===== src/rtl/imem_boot_loader_if.sv =====
// Byte-stream handshake plus instruction-memory write port used by the boot loader.
// The master drives the byte stream; the slave is the loader, which also drives the memory write port.
interface imem_boot_loader_if #(
  parameter int ADDR_W = 10
);
  logic              in_valid;
  logic [7:0]        in_data;
  logic              in_ready;
  logic              wr_en;
  logic [ADDR_W-1:0] wr_addr;
  logic [31:0]       wr_data;

  modport master (
    output in_valid,
    output in_data,
    input  in_ready,
    input  wr_en,
    input  wr_addr,
    input  wr_data
  );

  modport slave (
    input  in_valid,
    input  in_data,
    output in_ready,
    output wr_en,
    output wr_addr,
    output wr_data
  );
endinterface


===== src/rtl/imem_boot_loader.sv =====
// Loads a length-prefixed, XOR-checksummed byte image into instruction memory as
// little-endian 32-bit words and holds the core in reset until the image verifies.
module imem_boot_loader #(
  parameter int ADDR_W    = 10,
  parameter int MAX_WORDS = 256
) (
  input  logic                 clk,
  input  logic                 rst,
  input  logic                 start,
  imem_boot_loader_if.slave    bus,
  output logic                 core_rst,
  output logic                 busy,
  output logic                 done,
  output logic                 error,
  output logic [15:0]          words_loaded
);

  typedef enum logic [2:0] {
    S_IDLE   = 3'd0,
    S_LEN_LO = 3'd1,
    S_LEN_HI = 3'd2,
    S_DATA   = 3'd3,
    S_CHECK  = 3'd4,
    S_DONE   = 3'd5,
    S_ERROR  = 3'd6
  } state_t;

  function automatic logic [7:0] chk_update(input logic [7:0] acc, input logic [7:0] b);
    return acc ^ b;
  endfunction

  function automatic logic is_active(input state_t s);
    return (s == S_LEN_LO) || (s == S_LEN_HI) || (s == S_DATA) || (s == S_CHECK);
  endfunction

  state_t            state_r;
  state_t            state_nx_s;
  logic              start_acc_s;
  logic              xfer_s;
  logic [15:0]       len_nx_s;
  logic              last_word_s;
  logic [7:0]        chk_nx_s;

  logic [15:0]       len_r;
  logic [7:0]        chk_r;
  logic [1:0]        byte_idx_r;
  logic [31:0]       word_r;
  logic              in_ready_r;
  logic              wr_en_r;
  logic [ADDR_W-1:0] wr_addr_r;
  logic [31:0]       wr_data_r;
  logic              core_rst_r;
  logic              busy_r;
  logic              done_r;
  logic              error_r;
  logic [15:0]       words_loaded_r;

  assign xfer_s      = bus.in_valid && in_ready_r;
  assign len_nx_s    = {bus.in_data, len_r[7:0]};
  assign last_word_s = (words_loaded_r == (len_r - 16'd1));
  assign chk_nx_s    = chk_update(chk_r, bus.in_data);

  // State register.
  always_ff @(posedge clk) begin
    if (rst) begin
      state_r <= S_IDLE;
    end else begin
      state_r <= state_nx_s;
    end
  end

  // Next-state decode; start is only honoured outside an active load.
  always_comb begin
    state_nx_s  = state_r;
    start_acc_s = 1'b0;
    case (state_r)
      S_IDLE, S_DONE, S_ERROR: begin
        if (start) begin
          state_nx_s  = S_LEN_LO;
          start_acc_s = 1'b1;
        end else begin
          state_nx_s  = state_r;
        end
      end
      S_LEN_LO: begin
        if (xfer_s) begin
          state_nx_s = S_LEN_HI;
        end else begin
          state_nx_s = state_r;
        end
      end
      S_LEN_HI: begin
        if (!xfer_s) begin
          state_nx_s = state_r;
        end else if (len_nx_s > 16'(MAX_WORDS)) begin
          state_nx_s = S_ERROR;
        end else if (len_nx_s == 16'd0) begin
          state_nx_s = S_CHECK;
        end else begin
          state_nx_s = S_DATA;
        end
      end
      S_DATA: begin
        if (xfer_s && (byte_idx_r == 2'd3) && last_word_s) begin
          state_nx_s = S_CHECK;
        end else begin
          state_nx_s = state_r;
        end
      end
      S_CHECK: begin
        // Folding CHK into the running XOR yields zero exactly when they match.
        if (!xfer_s) begin
          state_nx_s = state_r;
        end else if (chk_nx_s == 8'd0) begin
          state_nx_s = S_DONE;
        end else begin
          state_nx_s = S_ERROR;
        end
      end
      default: begin
        state_nx_s = S_IDLE;
      end
    endcase
  end

  // Datapath and registered outputs; status flags follow the state being entered.
  always_ff @(posedge clk) begin
    if (rst) begin
      len_r          <= 16'd0;
      chk_r          <= 8'd0;
      byte_idx_r     <= 2'd0;
      word_r         <= 32'd0;
      in_ready_r     <= 1'b0;
      wr_en_r        <= 1'b0;
      wr_addr_r      <= {ADDR_W{1'b0}};
      wr_data_r      <= 32'd0;
      core_rst_r     <= 1'b1;
      busy_r         <= 1'b0;
      done_r         <= 1'b0;
      error_r        <= 1'b0;
      words_loaded_r <= 16'd0;
    end else begin
      in_ready_r <= is_active(state_nx_s);
      busy_r     <= is_active(state_nx_s);
      done_r     <= (state_nx_s == S_DONE);
      error_r    <= (state_nx_s == S_ERROR);
      core_rst_r <= (state_nx_s != S_DONE);
      wr_en_r    <= 1'b0;
      if (start_acc_s) begin
        words_loaded_r <= 16'd0;
        chk_r          <= 8'd0;
        byte_idx_r     <= 2'd0;
      end else if (xfer_s) begin
        chk_r <= chk_nx_s;
        case (state_r)
          S_LEN_LO: len_r[7:0]  <= bus.in_data;
          S_LEN_HI: len_r[15:8] <= bus.in_data;
          S_DATA: begin
            word_r[{byte_idx_r, 3'b000} +: 8] <= bus.in_data;
            byte_idx_r <= byte_idx_r + 2'd1;
            if (byte_idx_r == 2'd3) begin
              wr_en_r        <= 1'b1;
              wr_addr_r      <= {words_loaded_r[ADDR_W-3:0], 2'b00};
              wr_data_r      <= {bus.in_data, word_r[23:0]};
              words_loaded_r <= words_loaded_r + 16'd1;
            end
          end
          default: begin
          end
        endcase
      end
    end
  end

  assign bus.in_ready  = in_ready_r;
  assign bus.wr_en     = wr_en_r;
  assign bus.wr_addr   = wr_addr_r;
  assign bus.wr_data   = wr_data_r;
  assign core_rst      = core_rst_r;
  assign busy          = busy_r;
  assign done          = done_r;
  assign error         = error_r;
  assign words_loaded  = words_loaded_r;

endmodule


===== src/flat_wrapper.sv =====
// flat-port wrapper written by rule: the top's interface ports become plain ports
module imem_boot_loader_flat 
#(
  parameter int ADDR_W    = 10,
  parameter int MAX_WORDS = 256
)
  (clk, rst, start, core_rst, busy, done, error, words_loaded, bus_in_valid, bus_in_data, bus_in_ready, bus_wr_en, bus_wr_addr, bus_wr_data);
  imem_boot_loader_if #(.ADDR_W(ADDR_W)) bus_i ();
  input  logic clk;
  input  logic rst;
  input  logic start;
  output logic core_rst;
  output logic busy;
  output logic done;
  output logic error;
  output logic [15:0] words_loaded;
  input wire logic [$bits(bus_i.in_valid)-1:0] bus_in_valid;
  input wire logic [$bits(bus_i.in_data)-1:0] bus_in_data;
  output wire logic [$bits(bus_i.in_ready)-1:0] bus_in_ready;
  output wire logic [$bits(bus_i.wr_en)-1:0] bus_wr_en;
  output wire logic [$bits(bus_i.wr_addr)-1:0] bus_wr_addr;
  output wire logic [$bits(bus_i.wr_data)-1:0] bus_wr_data;
  assign bus_i.in_valid = bus_in_valid;
  assign bus_i.in_data = bus_in_data;
  assign bus_in_ready = bus_i.in_ready;
  assign bus_wr_en = bus_i.wr_en;
  assign bus_wr_addr = bus_i.wr_addr;
  assign bus_wr_data = bus_i.wr_data;
  imem_boot_loader #(.ADDR_W(ADDR_W), .MAX_WORDS(MAX_WORDS)) u_core (.clk(clk), .rst(rst), .start(start), .bus(bus_i), .core_rst(core_rst), .busy(busy), .done(done), .error(error), .words_loaded(words_loaded));
endmodule

===== config.mk =====
export PLATFORM = ihp-sg13g2
export DESIGN_NAME = imem_boot_loader_flat
export DESIGN_NICKNAME = d
export VERILOG_FILES = /design/src/rtl/imem_boot_loader_if.sv /design/src/rtl/imem_boot_loader.sv /design/src/flat_wrapper.sv
export SDC_FILE = /design/constraint.sdc
export NUM_CORES = 1
export LEC_CHECK = 0
export BUFFER_PORTS_ARGS = -buffer_cell sg13g2_buf_4
export CAP_MARGIN = 15
export CORE_MARGIN = 17
export CORE_UTILIZATION = 30
export DETAILED_ROUTE_END_ITERATION = 16
export HOLD_SLACK_MARGIN = 0.12
export PLACE_DENSITY = 0.46
export SLEW_MARGIN = 20
export SYNTH_ARGS = -nofsm -noshare
export SYNTH_HDL_FRONTEND = slang
export SYNTH_SLANG_ARGS = --single-unit

===== constraint.sdc =====
create_clock -name clk -period 4 [get_ports clk]
set_input_delay 0.4 -clock clk [delete_from_list [all_inputs] [get_ports clk]]
set_output_delay 0.4 -clock clk [all_outputs]
set_load 0.05 [all_outputs]

===== ihp-sg13g2_excerpts/config.mk =====
# From ihp-sg13g2/config.mk (excerpt)
# A value set with ?= is a default, which the design's own settings replace.
export DONT_USE_CELLS += \
sg13g2_lgcp_1 \
sg13g2_sighold \
sg13g2_slgcp_1 \
sg13g2_dfrbp_2
export CORE_MARGIN ?= 17.5
export PLACE_DENSITY ?= 0.65
export MIN_ROUTING_LAYER    ?= Metal2
export MAX_ROUTING_LAYER    ?= Metal5

===== ihp-sg13g2_excerpts/tech.lef =====
# From ihp-sg13g2/lef/sg13g2_tech.lef (excerpt)
LAYER Metal1
  TYPE ROUTING ;
  DIRECTION HORIZONTAL ;
  PITCH 0.42 ;
  WIDTH 0.16 ;
END Metal1
LAYER Metal2
  TYPE ROUTING ;
  DIRECTION VERTICAL ;
  PITCH 0.48 ;
  WIDTH 0.20 ;
END Metal2
LAYER Metal3
  TYPE ROUTING ;
  DIRECTION HORIZONTAL ;
  PITCH 0.42 ;
  WIDTH 0.20 ;
END Metal3
LAYER Metal4
  TYPE ROUTING ;
  DIRECTION VERTICAL ;
  PITCH 0.48 ;
  WIDTH 0.20 ;
END Metal4
LAYER Metal5
  TYPE ROUTING ;
  DIRECTION HORIZONTAL ;
  PITCH 0.42 ;
  WIDTH 0.20 ;
END Metal5
# From ihp-sg13g2/lef/sg13g2_stdcell.lef (excerpt)
SITE CoreSite
  CLASS CORE ;
  SIZE 0.48 BY 3.78 ;
END CoreSite

===== ihp-sg13g2_excerpts/setRC.tcl =====
# From ihp-sg13g2/setRC.tcl (excerpt)
# Resistance in kohm and capacitance in pF, per um of wire. Final timing uses extracted values instead.
set_layer_rc -layer Metal2 -resistance 2.53519E-03 -capacitance 1.69121E-04
set_layer_rc -layer Metal3 -resistance 1.54329E-03 -capacitance 1.82832E-04
set_layer_rc -layer Metal4 -resistance 6.31424E-04 -capacitance 1.66454E-04
set_layer_rc -layer Metal5 -resistance 6.84051E-04 -capacitance 8.57431E-05
set_wire_rc -signal -resistance 2.07259E-03 -capacitance 1.73072E-04
set_wire_rc -clock -resistance 2.48603E-03 -capacitance 1.44812E-04

===== ihp-sg13g2_excerpts/cells.lib =====
/* Parts of the Liberty data used for synthesis and timing (excerpt, values as in the source). It
   holds, for a selection of cell families, the type with the most instances after synthesis (run
   1). Some cells of the worst setup path after synthesis (run 1) are included. Delay tables are
   given for some arcs of that path. Where several tables fit an arc's edges, the slowest sets its
   delay; tables that set no delay on this path are left out. Everything else is left out. */
/* ihp-sg13g2/lib/sg13g2_stdcell_typ_1p20V_25C.lib */
library (sg13g2_stdcell_typ_1p20V_25C) {
  delay_model : table_lookup;
  capacitive_load_unit (1,pf);
  leakage_power_unit : "1pW";
  time_unit : "1ns";
  voltage_unit : "1V";
  nom_temperature : 25;
  nom_voltage : 1.2;
  operating_conditions (sg13g2_stdcell_typ_1p20V_25C) {
    process : 1;
    temperature : 25;
    voltage : 1.2;
  }
  lu_table_template (TIMING_DELAY_7x7ds1) {
    variable_1 : input_net_transition;
    variable_2 : total_output_net_capacitance;
  }
  cell (sg13g2_a21oi_1) {
    area : 9.072;
    cell_leakage_power : 114.477;
    pin (Y) {
      direction : "output";
      function : "!((A1*A2)+B1)";
    }
    pin (A1) {
      direction : "input";
      capacitance : 0.00301392;
    }
    pin (A2) {
      direction : "input";
      capacitance : 0.00304949;
    }
    pin (B1) {
      direction : "input";
      capacitance : 0.00287829;
    }
  }
  cell (sg13g2_buf_1) {
    area : 7.2576;
    cell_leakage_power : 110.317;
    pin (X) {
      direction : "output";
      function : "A";
    }
    pin (A) {
      direction : "input";
      capacitance : 0.00226339;
    }
  }
  cell (sg13g2_dfrbpq_1) {
    area : 48.9888;
    cell_leakage_power : 510.516;
    pin (Q) {
      direction : "output";
      function : "IQ";
    }
    pin (CLK) {
      direction : "input";
      capacitance : 0.00276968;
    }
    pin (D) {
      direction : "input";
      capacitance : 0.00141962;
    }
    pin (RESET_B) {
      direction : "input";
      capacitance : 0.00508666;
    }
    ff (IQ,IQN) {
      clear : "RESET_B'";
      clocked_on : "CLK";
      next_state : "D";
    }
  }
  cell (sg13g2_nand2_1) {
    area : 7.2576;
    cell_leakage_power : 81.2456;
    pin (Y) {
      direction : "output";
      function : "!(A*B)";
    }
    pin (A) {
      direction : "input";
      capacitance : 0.00288593;
    }
    pin (B) {
      direction : "input";
      capacitance : 0.00297812;
    }
  }
  cell (sg13g2_nand4_1) {
    area : 10.8864;
    pin (Y) {
      direction : "output";
      function : "!(A*B*C*D)";
      timing () {
        related_pin : "C";
        timing_sense : negative_unate;
        timing_type : combinational;
        cell_fall (TIMING_DELAY_7x7ds1) {
          index_1 ("0.0186, 0.0966, 0.174, 0.3294, 0.6408, 1.263, 2.5074");
          index_2 ("0.001, 0.0234, 0.039, 0.0648, 0.108, 0.18, 0.3");
          values ( \
            "0.0791897, 0.257114, 0.379621, 0.581898, 0.920276, 1.48483, 2.42468", \
            "0.10484, 0.287102, 0.410026, 0.612881, 0.951772, 1.51633, 2.45636", \
            "0.122763, 0.31317, 0.436788, 0.639716, 0.978718, 1.5433, 2.48382", \
            "0.149237, 0.359991, 0.487556, 0.692292, 1.03187, 1.59691, 2.53813", \
            "0.184844, 0.43981, 0.57861, 0.793643, 1.13878, 1.70466, 2.64554", \
            "0.231357, 0.56474, 0.728882, 0.968928, 1.3381, 1.91894, 2.86522", \
            "0.305536, 0.750595, 0.96008, 1.24848, 1.67121, 2.30329, 3.28792" \
          );
        }
      }
    }
    pin (A) {
      direction : "input";
      capacitance : 0.00287103;
    }
    pin (B) {
      direction : "input";
      capacitance : 0.00301034;
    }
    pin (C) {
      direction : "input";
      capacitance : 0.00302907;
    }
    pin (D) {
      direction : "input";
      capacitance : 0.00299934;
    }
  }
  cell (sg13g2_xor2_1) {
    area : 14.5152;
    pin (X) {
      direction : "output";
      function : "(A^B)";
      timing () {
        related_pin : "B";
        timing_sense : positive_unate;
        timing_type : combinational;
        when : "!A";
        cell_fall (TIMING_DELAY_7x7ds1) {
          index_1 ("0.0186, 0.0966, 0.174, 0.3294, 0.6408, 1.263, 2.5074");
          index_2 ("0.001, 0.0234, 0.039, 0.0648, 0.108, 0.18, 0.3");
          values ( \
            "0.0809645, 0.141876, 0.177067, 0.234528, 0.330408, 0.490294, 0.756544", \
            "0.112178, 0.174534, 0.210026, 0.267472, 0.363279, 0.522967, 0.78912", \
            "0.133433, 0.197358, 0.233275, 0.290774, 0.386687, 0.546587, 0.812502", \
            "0.163567, 0.230612, 0.266597, 0.324382, 0.420676, 0.5805, 0.846538", \
            "0.203263, 0.277128, 0.313833, 0.37142, 0.467291, 0.6271, 0.893498", \
            "0.253888, 0.337879, 0.376417, 0.43392, 0.530161, 0.689753, 0.955462", \
            "0.313236, 0.417072, 0.460775, 0.52154, 0.618794, 0.779204, 1.04564" \
          );
        }
      }
    }
    pin (A) {
      direction : "input";
      capacitance : 0.00574527;
    }
    pin (B) {
      direction : "input";
      capacitance : 0.00513561;
    }
  }
}

# Use of the excerpt's cells after synthesis (run 1)
# synth_cells_by_type
cell_type	count	area_um2
nand2_1	187	1357.2
dfrbpq_1	114	5584.7
a21oi_1	91	825.6
buf_1	50	362.9
xor2_1	21	304.8
nand4_1	8	87.1
other types (30)	204	2269.7
all cells	675	10791.9

# Slew, load and delay along the worst setup path after synthesis (run 1)
# OpenSTA, ideal clock, no wires.
# synth_launch
path_kind	input port to flip-flop
port_arrival_ns	0.4000
# synth_arcs
cell_type	pins	edges	in_slew_ns	load_pF	arc_delay_ns	t_out_ns
nand4_1	C -> Y	rise -> fall	0.0000	0.0036	0.0932	0.4932
buf_4	A -> X	fall -> fall	0.0919	0.0167	0.1086	0.6018
nor4_2	B -> Y	fall -> rise	0.0301	0.0145	0.1910	0.7928
nand4_1	C -> Y	rise -> fall	0.1864	0.0105	0.2065	0.9993
nor2_2	B -> Y	fall -> rise	0.1607	0.0174	0.1308	1.1302
nand4_1	C -> Y	rise -> fall	0.1108	0.0050	0.1414	1.2716
xor2_1	B -> X	fall -> fall	0.0996	0.0055	0.1254	1.3970
nor2_2	B -> Y	fall -> rise	0.0835	0.0014	0.0496	1.4466
# synth_capture
t_arrival_ns	1.4466
required_time_ns	3.8787
setup_slack_ns	2.4322

==> flow_summary.yaml, run 1 <==
global_routing:
  grt.overflow.total: 0
  antenna_found_initial: 0
  via_count_of_the_first_global_routing_pass: 5236
  grt_first_pass_wirelength_um: 36500
  gr-usage-all-layers: 0.0634
  pin_count_of_the_biggest_net_entering_global_routing: 17
setup_path:
  critPathKind: "register to register"
  crit_path_cell_trace: "nand4_1 -> nor2_1 -> buf_1 -> buf_1 -> buf_1 -> nand2_1 -> a21oi_1"
  crit-reg2reg-capture: "u_core.bus.wr_data[28]$_SDFFE_PP0P_"
  cp.required_ns: 4.24
  critPathSlowestCell: "sg13g2_nor2_1"
  critical_path.endpoint_type: "register"
  reg2regPathDepth: 7
  critPathMostFrequentCell: "sg13g2_buf_1"
  path_buf_inv: 3
  crit-reg2reg-launch: "u_core.byte_idx_r[1]$_SDFFE_PP0P_"
  reg2reg_slack_ns: 2.12
  worst-endpoint-arrival_ns: 2.12
  cp_slowest_stage_delay_ns: 0.42
  critical_path_peak_fanout: 8
  crit_family: "simple AND/OR/NAND/NOR gates"
  crit_path_start_kind: "register"
clocking:
  clock_latency_ns: 0.37
  holdBufCountCts: 0
  number_of_gates_resized_after_cts: 0
  cts_root_buffer: "sg13g2_buf_8"
  cts_setup_buffers: 0
  numClockSinks: 114
  tritoncts_clock_tree: "built"
  clock_tree.htree_level_count: 5
  worst_setup_hold_path_clk_slew_ns: 0.03
  cts_inserted_buffers: 49
  clock_tree.buffer_depth: 3
timing:
  fin_crit_sh: 0.471
  finalWorstPathRequiredPeriod_ns: 1.88
  worst-slew-pin-transition_ns: 0.396
  slew_headroom: 0.842
  drv_fanout: 1
  fmax_ghz: 0.531
  timing.final.hold_violations: 0
  finalSetupTns_ns: 0
  finalMaxSlewViolations: 0
  finClkSkew_ns: 0.00925
  final-setup-viol-count: 0
  rsz0062_at_grt: "no"
logic_synthesis:
  netlist.top_cell.by_area: "sg13g2_dfrbpq_1"
  synth_flop_cell: "sg13g2_dfrbpq_1"
  synth.top_cells.by_area: "sg13g2_dfrbpq_1 52%, sg13g2_nand2_1 13%, sg13g2_a21oi_1 7.6%, sg13g2_xnor2_1 3.8%, sg13g2_buf_1 3.4%"
  seq_area_frac_synth: 0.517
  post_synth_inst_count: 675
  average_cell_area_after_synthesis_um2: 16.0
  number_of_synthesis_warnings: 1
  yosysTopAreaCellShare: 0.517
  synth.lib_cells_used.distinct: 36
  synth.cell_area_um2: 10800
  yosys_register_bits: 114
pwr:
  power_switching_share: 0.167
  power_density_nw_per_um2: 239
  cell_internal_pwr_uw: 2780
  power_uw: 3340
  leakage_uw: 1.39
  seq_power_share: 0.467
  p_sw_uw: 559
  power.combinational.fraction: 0.035
  clock_power_share: 0.499
  worst_ir_drop_on_vdd_mv: 3.45
routing:
  post_drt_via_cell_ratio: 5.41
  dr_total_vias: 4899
  route.detailed.drc: 0
  initialDrtViolationCount: 250
  routed_wire_length_per_instance_um: 25.7
  postRouteAntennaNets: 0
  routed_wl_um: 23300
  dr.pass1.iters: 4
floorplanning:
  fp.dieH_um: 224
  floorplan.die_area_um2: 50000
  nWellTaps: 0
  num_io_pins: 76
  floorplan.rows: 49
  initial_utilization: 0.308
  core_area_um2: 35000
  die_w_um: 224
final_layout:
  finish.instance_area_um2: 14000
  layout-area-overhead-vs-synth_pct: 29.4
  design.final.nets: 905
  number_of_antenna_repair_diodes: 0
  commonest_non_fill_non_tap_cell_in_the_layout: "sg13g2_nand2_1"
  layout-drive-gt1-share: 0.145
  final_cell_mix: "187 x sg13g2_nand2_1, 114 x sg13g2_dfrbpq_1, 114 x sg13g2_tiehi"
min_path:
  hold_path.class: "input pin to register"
  startpoint_of_the_tightest_hold_check_path: "rst"
  worstHoldPathCells: 2
  holdPathEnd: "u_core.len_r[6]$_SDFFE_PP0P_"
outcome:
  run_status: "finished, violations left"
  violated_checks: "max-fanout violations"
place:
  dpl-instance-area_um2: 12400
  routabilityCongestion: 0.509
  numPortBuffers: 73
  dpl.hpwl_um: 18000
flow_run:
  maxCapViolations: 0
## layer usage
layer   routed length [um]  up-vias  track usage
Metal5                   0        -            0
Metal4                 294        0     0.000348
Metal3               10000       55       0.0998
Metal2               12900     2196        0.160
Metal1                   -     2648            -
## worst register-to-register path: cells and delay by family (launching register included)
kind	cells	stage delay [ns]
AOI/OAI and AO/OA	1	0.08
buffers and inverters	3	0.59
DFF	1	0.25
and+or+nand+nor	3	0.82
## cells in the mapped netlist, drive strengths merged (3+ instances only)
cell / instances
or3: 4
nand2b: 8
xor2: 21
nand4: 8
a21oi: 91
nand3b: 8
a21o: 4
and3: 4
a22oi: 3
xnor2: 28
nor4: 14
buf: 63
and2: 6
nand3: 10
mux2: 4
inv: 11
o21ai: 11
nor2: 40
a221oi: 3
nor2b: 4
dfrbpq: 114
nand2: 188
or4: 5
nor3: 18
## state kept, by name, summed over array words and instances, names as in the netlist
| signal | flops |
|---|---|
| u_core.chk_r | 8 |
| u_core.bus.wr_addr | 8 |
| u_core.error | 1 |
| u_core.bus.wr_data | 32 |
| u_core.word_r | 24 |
| u_core.state_r | 3 |
| u_core.core_rst | 1 |
| u_core.bus.in_ready | 1 |
| u_core.done | 1 |
| u_core.words_loaded | 16 |
| u_core.len_r | 16 |
| u_core.bus.wr_en | 1 |
| u_core.byte_idx_r | 2 |
## layout make-up
| class | count | area [um2] |
|---|---|---|
| tie | 116 | 842 |
| inverter | 11 | 59.9 |
| sequential | 114 | 5580 |
| clock inverter | 14 | 76.2 |
| multi-input combinational | 485 | 4530 |
| clock buffer | 49 | 1500 |
| timing repair buffer | 116 | 1370 |
| fill | 2233 | 21100 |
## power by group through the flow
stage | sequential (uW) | clock [uW] | combinational, uW
final | 1560 | 1670 | 116
after global routing | 1560 | 1760 | 130
after CTS | 1560 | 1690 | 115
after detailed placement | 1570 | 0 | 115
after global placement | 1570 | 0 | 114
after floorplan | 1570 | 0 | 83.5
## through the flow
step	setup WS [ns]	hold slack, ns	instances	utilization
after CTS	2.01	0.172	905	0.399
final	2.12	0.190	905	0.399
after floorplan	2.43	0.273	789	-
after global routing	1.80	0.166	905	0.399
after detailed placement	1.82	0.288	842	0.354
after global placement	1.89	0.283	842	0.354
## worst max-delay path by stage
stage | slack [ns] | endpoint | cells past startpoint | startpoint
3_5_place_dp | 1.82 | u_core.bus.wr_data[28]$_SDFFE_PP0P_ | 8 | bus_in_valid
5_1_grt | 1.80 | u_core.bus.wr_data[28]$_SDFFE_PP0P_ | 7 | u_core.bus.in_ready$_SDFF_PP0_
4_1_cts | 2.01 | u_core.bus.wr_data[28]$_SDFFE_PP0P_ | 7 | u_core.byte_idx_r[1]$_SDFFE_PP0P_
6_report | 2.12 | u_core.bus.wr_data[28]$_SDFFE_PP0P_ | 7 | u_core.byte_idx_r[1]$_SDFFE_PP0P_
3_3_place_gp | 1.89 | u_core.bus.wr_data[28]$_SDFFE_PP0P_ | 8 | bus_in_valid
2_1_floorplan | 2.43 | u_core.words_loaded[15]$_SDFFE_PP0P_ | 8 | bus_in_valid
## cell families after synthesis
kind of cell | share of synthesized area
muxes | 0.00673
and+or+nand+nor | 0.250
other | 0.00135
AOI/OAI and AO/OA | 0.0975
xor gates and xnor gates | 0.0659
DFF | 0.517
buffers and inverters | 0.0614
Note: power is estimated with default switching activity, not from simulation.
==> run 2: changes to the inputs <==
- clock period: 4 -> 1.76 ns (I/O delays scaled with it)
==> flow_summary.yaml, run 2 (synthesis results as in run 1) <==
routing:
  routed_wire_length_per_instance_um: 25.3
  metal4_wirelength_um: 377
  post_drt_via_cell_ratio: 5.39
  dr_total_vias: 4990
  metal3_length_um: 10600
  initialDrtViolationCount: 226
  postRouteAntennaNets: 0
  routed_wl_um: 23400
  route.detailed.drc: 0
  metal2Wirelength_um: 12400
  dr.pass1.iters: 4
final_layout:
  filler_cell_count: 2219
  design.final.nets: 926
  finish.instance_area_um2: 14300
  largest_register_ff_count: 32
  number_of_antenna_repair_diodes: 0
  post-route-util: 0.407
  layout-drive-gt1-share: 0.151
  commonest_non_fill_non_tap_cell_in_the_layout: "sg13g2_nand2_1"
  final_cell_mix: "187 x sg13g2_nand2_1, 114 x sg13g2_dfrbpq_1, 114 x sg13g2_tiehi"
  layout-area-overhead-vs-synth_pct: 32.1
global_routing:
  via_count_of_the_first_global_routing_pass: 5211
  grt.overflow.total: 0
  antenna_found_initial: 0
  grt_first_pass_wirelength_um: 36500
  pin_count_of_the_biggest_net_entering_global_routing: 17
  gr-usage-all-layers: 0.0636
flow_run:
  maxCapViolations: 0
pwr:
  power_uw: 7590
  power_density_nw_per_um2: 533
  leakage_uw: 1.37
  cell_internal_pwr_uw: 6340
  seq_power_share: 0.467
  power_switching_share: 0.165
  power.combinational.fraction: 0.036
  worst_ir_drop_on_vdd_mv: 18.3
  p_sw_uw: 1250
  clock_power_share: 0.497
floorplanning:
  initial_utilization: 0.308
  nWellTaps: 0
  fp.dieH_um: 224
  core_area_um2: 35000
  die_w_um: 224
  floorplan.die_area_um2: 50000
  floorplan.rows: 49
  num_io_pins: 76
setup_path:
  worstSetupPathDepth: 9
  critPathMostFrequentCell: "sg13g2_nand4_1"
  crit_family: "simple AND/OR/NAND/NOR gates"
  cp_slowest_stage_delay_ns: 0.23
  crit-reg2reg-launch: "u_core.bus.in_ready$_SDFF_PP0_"
  crit_path_cell_trace: "nand4_1 -> buf_1 -> nor4_2 -> nand4_1 -> buf_2 -> nor2_2 -> nand4_1 -> xor2_1 -> nor2_2"
  cp.required_ns: 2.01
  critical_path_peak_fanout: 5
  reg2reg_slack_ns: 0.19
  reg2regPathDepth: 9
  timing.critical_path.to: "u_core.words_loaded[15]$_SDFFE_PP0P_"
  worst-endpoint-arrival_ns: 1.81
  critPathSlowestCell: "sg13g2_dfrbpq_1"
  path_buf_inv: 2
  crit-reg2reg-capture: "u_core.words_loaded[15]$_SDFFE_PP0P_"
  critical_path.endpoint_type: "register"
  critPathKind: "register to register"
  crit_path_start: "u_core.bus.in_ready$_SDFF_PP0_"
  crit_path_start_kind: "register"
timing:
  finalSetupTns_ns: 0
  timing.final.hold_violations: 0
  slew_headroom: 0.860
  finalWorstPathRequiredPeriod_ns: 1.57
  rsz0062_at_grt: "no"
  drv_fanout: 1
  fmax_ghz: 0.638
  worst-slew-pin-transition_ns: 0.351
  fin_crit_sh: 0.891
  finalMaxSlewViolations: 0
  final-setup-viol-count: 0
  finClkSkew_ns: 0.00777
clocking:
  numClockSinks: 114
  cts_inserted_buffers: 49
  clock_tree.htree_level_count: 5
  clock_tree.buffer_depth: 3
  tritoncts_clock_tree: "built"
  clock_latency_ns: 0.37
  cts_root_buffer: "sg13g2_buf_8"
  worst_setup_hold_path_clk_slew_ns: 0.02
place:
  numPortBuffers: 73
  dpl.hpwl_um: 18400
  dpl-instance-area_um2: 12500
  routabilityCongestion: 0.515
outcome:
  violated_checks: "max-fanout violations"
  run_status: "finished, violations left"
min_path:
  worstHoldPathCells: 5
  hold_path.class: "input pin to register"
## run 2: through the flow
step           instances  hold WS [ns]  worst slack, ns
2_1_floorplan        789         0.273            0.206
3_3_place_gp         852         0.283            0.135
3_5_place_dp         852         0.289            0.127
4_1_cts              925         0.157            0.117
5_1_grt              926         0.174           0.0431
6_report             926         0.174            0.192
## run 2: final cells by class
cell class,count,area (um2),area share
sequential,114,5580,0.392
clock buffer,49,1500,0.106
inverter,11,59.9,0.00420
tie,116,842,0.0591
timing repair buffer,137,1650,0.116
multi-input combinational,485,4530,0.318
clock inverter,14,76.2,0.00535
## run 2: tightest hold or removal path, stage by stage
cell	delay, ns
sg13g2_buf_4	0.07
sg13g2_nand3_1	0.05
sg13g2_o21ai_1	0.07
sg13g2_a21oi_1	0.09
sg13g2_nor2_1	0.05
## run 2: worst min-delay path by stage
stage | startpoint | end | slack [ns]
floorplan | u_core.word_r[6]$_SDFFE_PP0P_ | u_core.bus.wr_data[6]$_SDFFE_PP0P_ | 0.27
global placement | u_core.word_r[22]$_SDFFE_PP0P_ | u_core.word_r[22]$_SDFFE_PP0P_ | 0.28
detailed placement | u_core.word_r[16]$_SDFFE_PP0P_ | u_core.bus.wr_data[16]$_SDFFE_PP0P_ | 0.29
CTS | start | u_core.done$_SDFF_PP0_ | 0.16
global route | start | u_core.done$_SDFF_PP0_ | 0.17
finish | start | u_core.done$_SDFF_PP0_ | 0.17
## run 2: power by group through the flow
stage	Clock, uW	Sequential [uW]	Combinational [uW]
final	3770	3550	276
after global placement	0	3570	258
after detailed placement	0	3570	260
after floorplan	0	3570	190
after global routing	3970	3550	311
after CTS	3820	3550	275
## run 2: routing by layer
metal | track usage | vias up | part of all wire
Metal3 | 0.105 | 59 | 0.45
Metal5 | 0 | - | 0
Metal1 | - | 2696 | -
Metal2 | 0.154 | 2235 | 0.53
Metal4 | 0.000522 | 0 | 0.016
## run 2: timing repair
item | CTS | global route
hold endpoints to repair | 14 | 0
setup buffers | 0 | 1
hold buffers | 10 | 0
gates resized for setup | 0 | 1
setup endpoints to repair | 0 | 9
==> run 3: changes to the inputs <==
- CELL_PAD_IN_SITES_DETAIL_PLACEMENT: not set -> 0
- CELL_PAD_IN_SITES_GLOBAL_PLACEMENT: not set -> 1
- PLACE_DENSITY: 0.46 -> 0.55
==> flow_summary.yaml, run 3 (synthesis results as in run 1) <==
floorplanning:
  core_area_um2: 35000
  floorplan.rows: 49
  fp.dieH_um: 224
  die_w_um: 224
  nWellTaps: 0
  num_io_pins: 76
  floorplan.die_area_um2: 50000
  initial_utilization: 0.308
routing:
  dr_total_vias: 5020
  routed_wl_um: 23600
  postRouteAntennaNets: 0
  metal4_wirelength_um: 344
  initialDrtViolationCount: 242
  dr.pass1.iters: 4
  metal3_length_um: 10300
  route.detailed.drc: 0
  metal2Wirelength_um: 13000
  post_drt_via_cell_ratio: 5.42
  routed_wire_length_per_instance_um: 25.5
clocking:
  cts_root_buffer: "sg13g2_buf_8"
  clock_tree.htree_level_count: 5
  number_of_gates_resized_after_cts: 0
  clock_tree.buffer_depth: 3
  worst_setup_hold_path_clk_slew_ns: 0.02
  cts_inserted_buffers: 49
  tritoncts_clock_tree: "built"
  numClockSinks: 114
  clock_latency_ns: 0.37
outcome:
  violated_checks: "max-fanout violations"
  run_status: "finished, violations left"
setup_path:
  worst-endpoint-arrival_ns: 1.85
  crit_family: "simple AND/OR/NAND/NOR gates"
  crit_path_start: "u_core.len_r[0]$_SDFFE_PP0P_"
  critPathSlowestCell: "sg13g2_or4_1"
  cp.required_ns: 2.01
  critical_path_peak_fanout: 7
  crit_path_start_kind: "register"
  crit-reg2reg-launch: "u_core.len_r[0]$_SDFFE_PP0P_"
  cp_slowest_stage_delay_ns: 0.24
  crit_path_cell_trace: "or4_1 -> buf_1 -> nor3_1 -> mux2_1 -> nand2_1 -> and4_1 -> a21oi_1 -> inv_1 -> nand2b_1"
  critPathKind: "register to register"
  path_buf_inv: 2
  critical_path.endpoint_type: "register"
global_routing:
  grt_first_pass_wirelength_um: 36300
  via_count_of_the_first_global_routing_pass: 5332
  grt.overflow.total: 0
  pin_count_of_the_biggest_net_entering_global_routing: 17
  antenna_found_initial: 0
  gr-usage-all-layers: 0.0636
timing:
  rsz0062_at_grt: "no"
  worst-slew-pin-transition_ns: 0.377
  drv_fanout: 1
  fin_ws_ns: 0.164
  fin_crit_sh: 0.907
  finClkSkew_ns: 0.00695
  finalMaxSlewViolations: 0
  finalSetupTns_ns: 0
  final-setup-viol-count: 0
  timing.final.hold_violations: 0
  fmax_ghz: 0.627
  slew_headroom: 0.850
  finalWorstPathRequiredPeriod_ns: 1.60
final_layout:
  commonest_non_fill_non_tap_cell_in_the_layout: "sg13g2_nand2_1"
  number_of_antenna_repair_diodes: 0
  layout-area-overhead-vs-synth_pct: 31.9
  filler_cell_count: 2205
  largest_register_ff_count: 32
  design.final.nets: 927
  final_cell_mix: "187 x sg13g2_nand2_1, 114 x sg13g2_dfrbpq_1, 114 x sg13g2_tiehi"
  layout-drive-gt1-share: 0.149
pwr:
  worst_ir_drop_on_vdd_mv: 7.91
  leakage_uw: 1.38
  power_density_nw_per_um2: 536
place:
  dpl.hpwl_um: 18300
  numPortBuffers: 73
  preCtsSetupSlack_ns: 0.151
  routabilityCongestion: 0.476
flow_run:
  maxCapViolations: 0
min_path:
  startpoint_of_the_tightest_hold_check_path: "start"
  hold_path.class: "input pin to register"
[run 3: changes by cell type in the layout (fill, tap and decap cells not counted), sizes merged]
| cell | change |
|---|---|
| buf | +2 |
| dlygate4sd3 | -1 |
[run 3: worst register-to-register path, stage delays in order, from the launching register on]
cell,delay (ns)
sg13g2_dfrbpq_1,0.22
sg13g2_or4_1,0.25
sg13g2_buf_1,0.13
sg13g2_nor3_1,0.21
sg13g2_mux2_1,0.22
sg13g2_nand2_1,0.04
sg13g2_and4_1,0.16
sg13g2_a21oi_1,0.13
sg13g2_inv_1,0.06
sg13g2_nand2b_1,0.05
[run 3: layout make-up]
cell class / count / area [um2] / area share
Tie cell: 116 / 842 / 0.0591
Timing Repair Buffer: 138 / 1640 / 0.115
Inverter: 11 / 59.9 / 0.00421
Sequential cell: 114 / 5580 / 0.392
Multi-Input combinational cell: 485 / 4530 / 0.318
Clock inverter: 14 / 76.2 / 0.00535
Clock buffer: 49 / 1500 / 0.106
[run 3: stage by stage]
step | power (uW) | cell area, um2 | hold WS, ns | instances | utilization
3_5_place_dp | 3840 | 12500 | 0.288 | 855 | 0.357
4_1_cts | 7670 | 14200 | 0.158 | 927 | 0.406
3_3_place_gp | 3840 | 12500 | 0.283 | 855 | 0.357
6_report | 7630 | 14200 | 0.179 | 927 | 0.406
5_1_grt | 7850 | 14200 | 0.174 | 927 | 0.406
2_1_floorplan | 3760 | 11600 | 0.273 | 789 | -
[run 3: routing by layer]
layer	up-vias	GRT usage	part of all wire
Metal2	2265	0.157	0.55
Metal1	2696	-	-
Metal5	-	0	0.00017
Metal4	2	0	0.015
Metal3	57	0.103	0.44
[run 3: power by group]
part / total [uW] / internal, uW / switching [uW]
clock network: 3800 / 2710 / 1090
logic: 280 / 98.0 / 182
registers: 3550 / 3530 / 14.6
total: 7630 / 6340 / 1280
[run 3: worst paths after layout]
check / end / slack (ns) / cells after the start
worst max-delay path: u_core.core_rst$_SDFF_PP1_ / 0.16 / 9
worst min-delay path: u_core.done$_SDFF_PP0_ / 0.18 / 5
worst max register to register: u_core.core_rst$_SDFF_PP1_ / 0.16 / 9
worst min register to register: u_core.word_r[23]$_SDFFE_PP0P_ / 0.29 / 2
[run 3: repair_timing]
action                                  in CTS  in global routing
endpoints found under the setup margin       0                  0
endpoints found under the hold margin       20                  0
hold buffers                                 9                  0
setup buffers                                0                  0
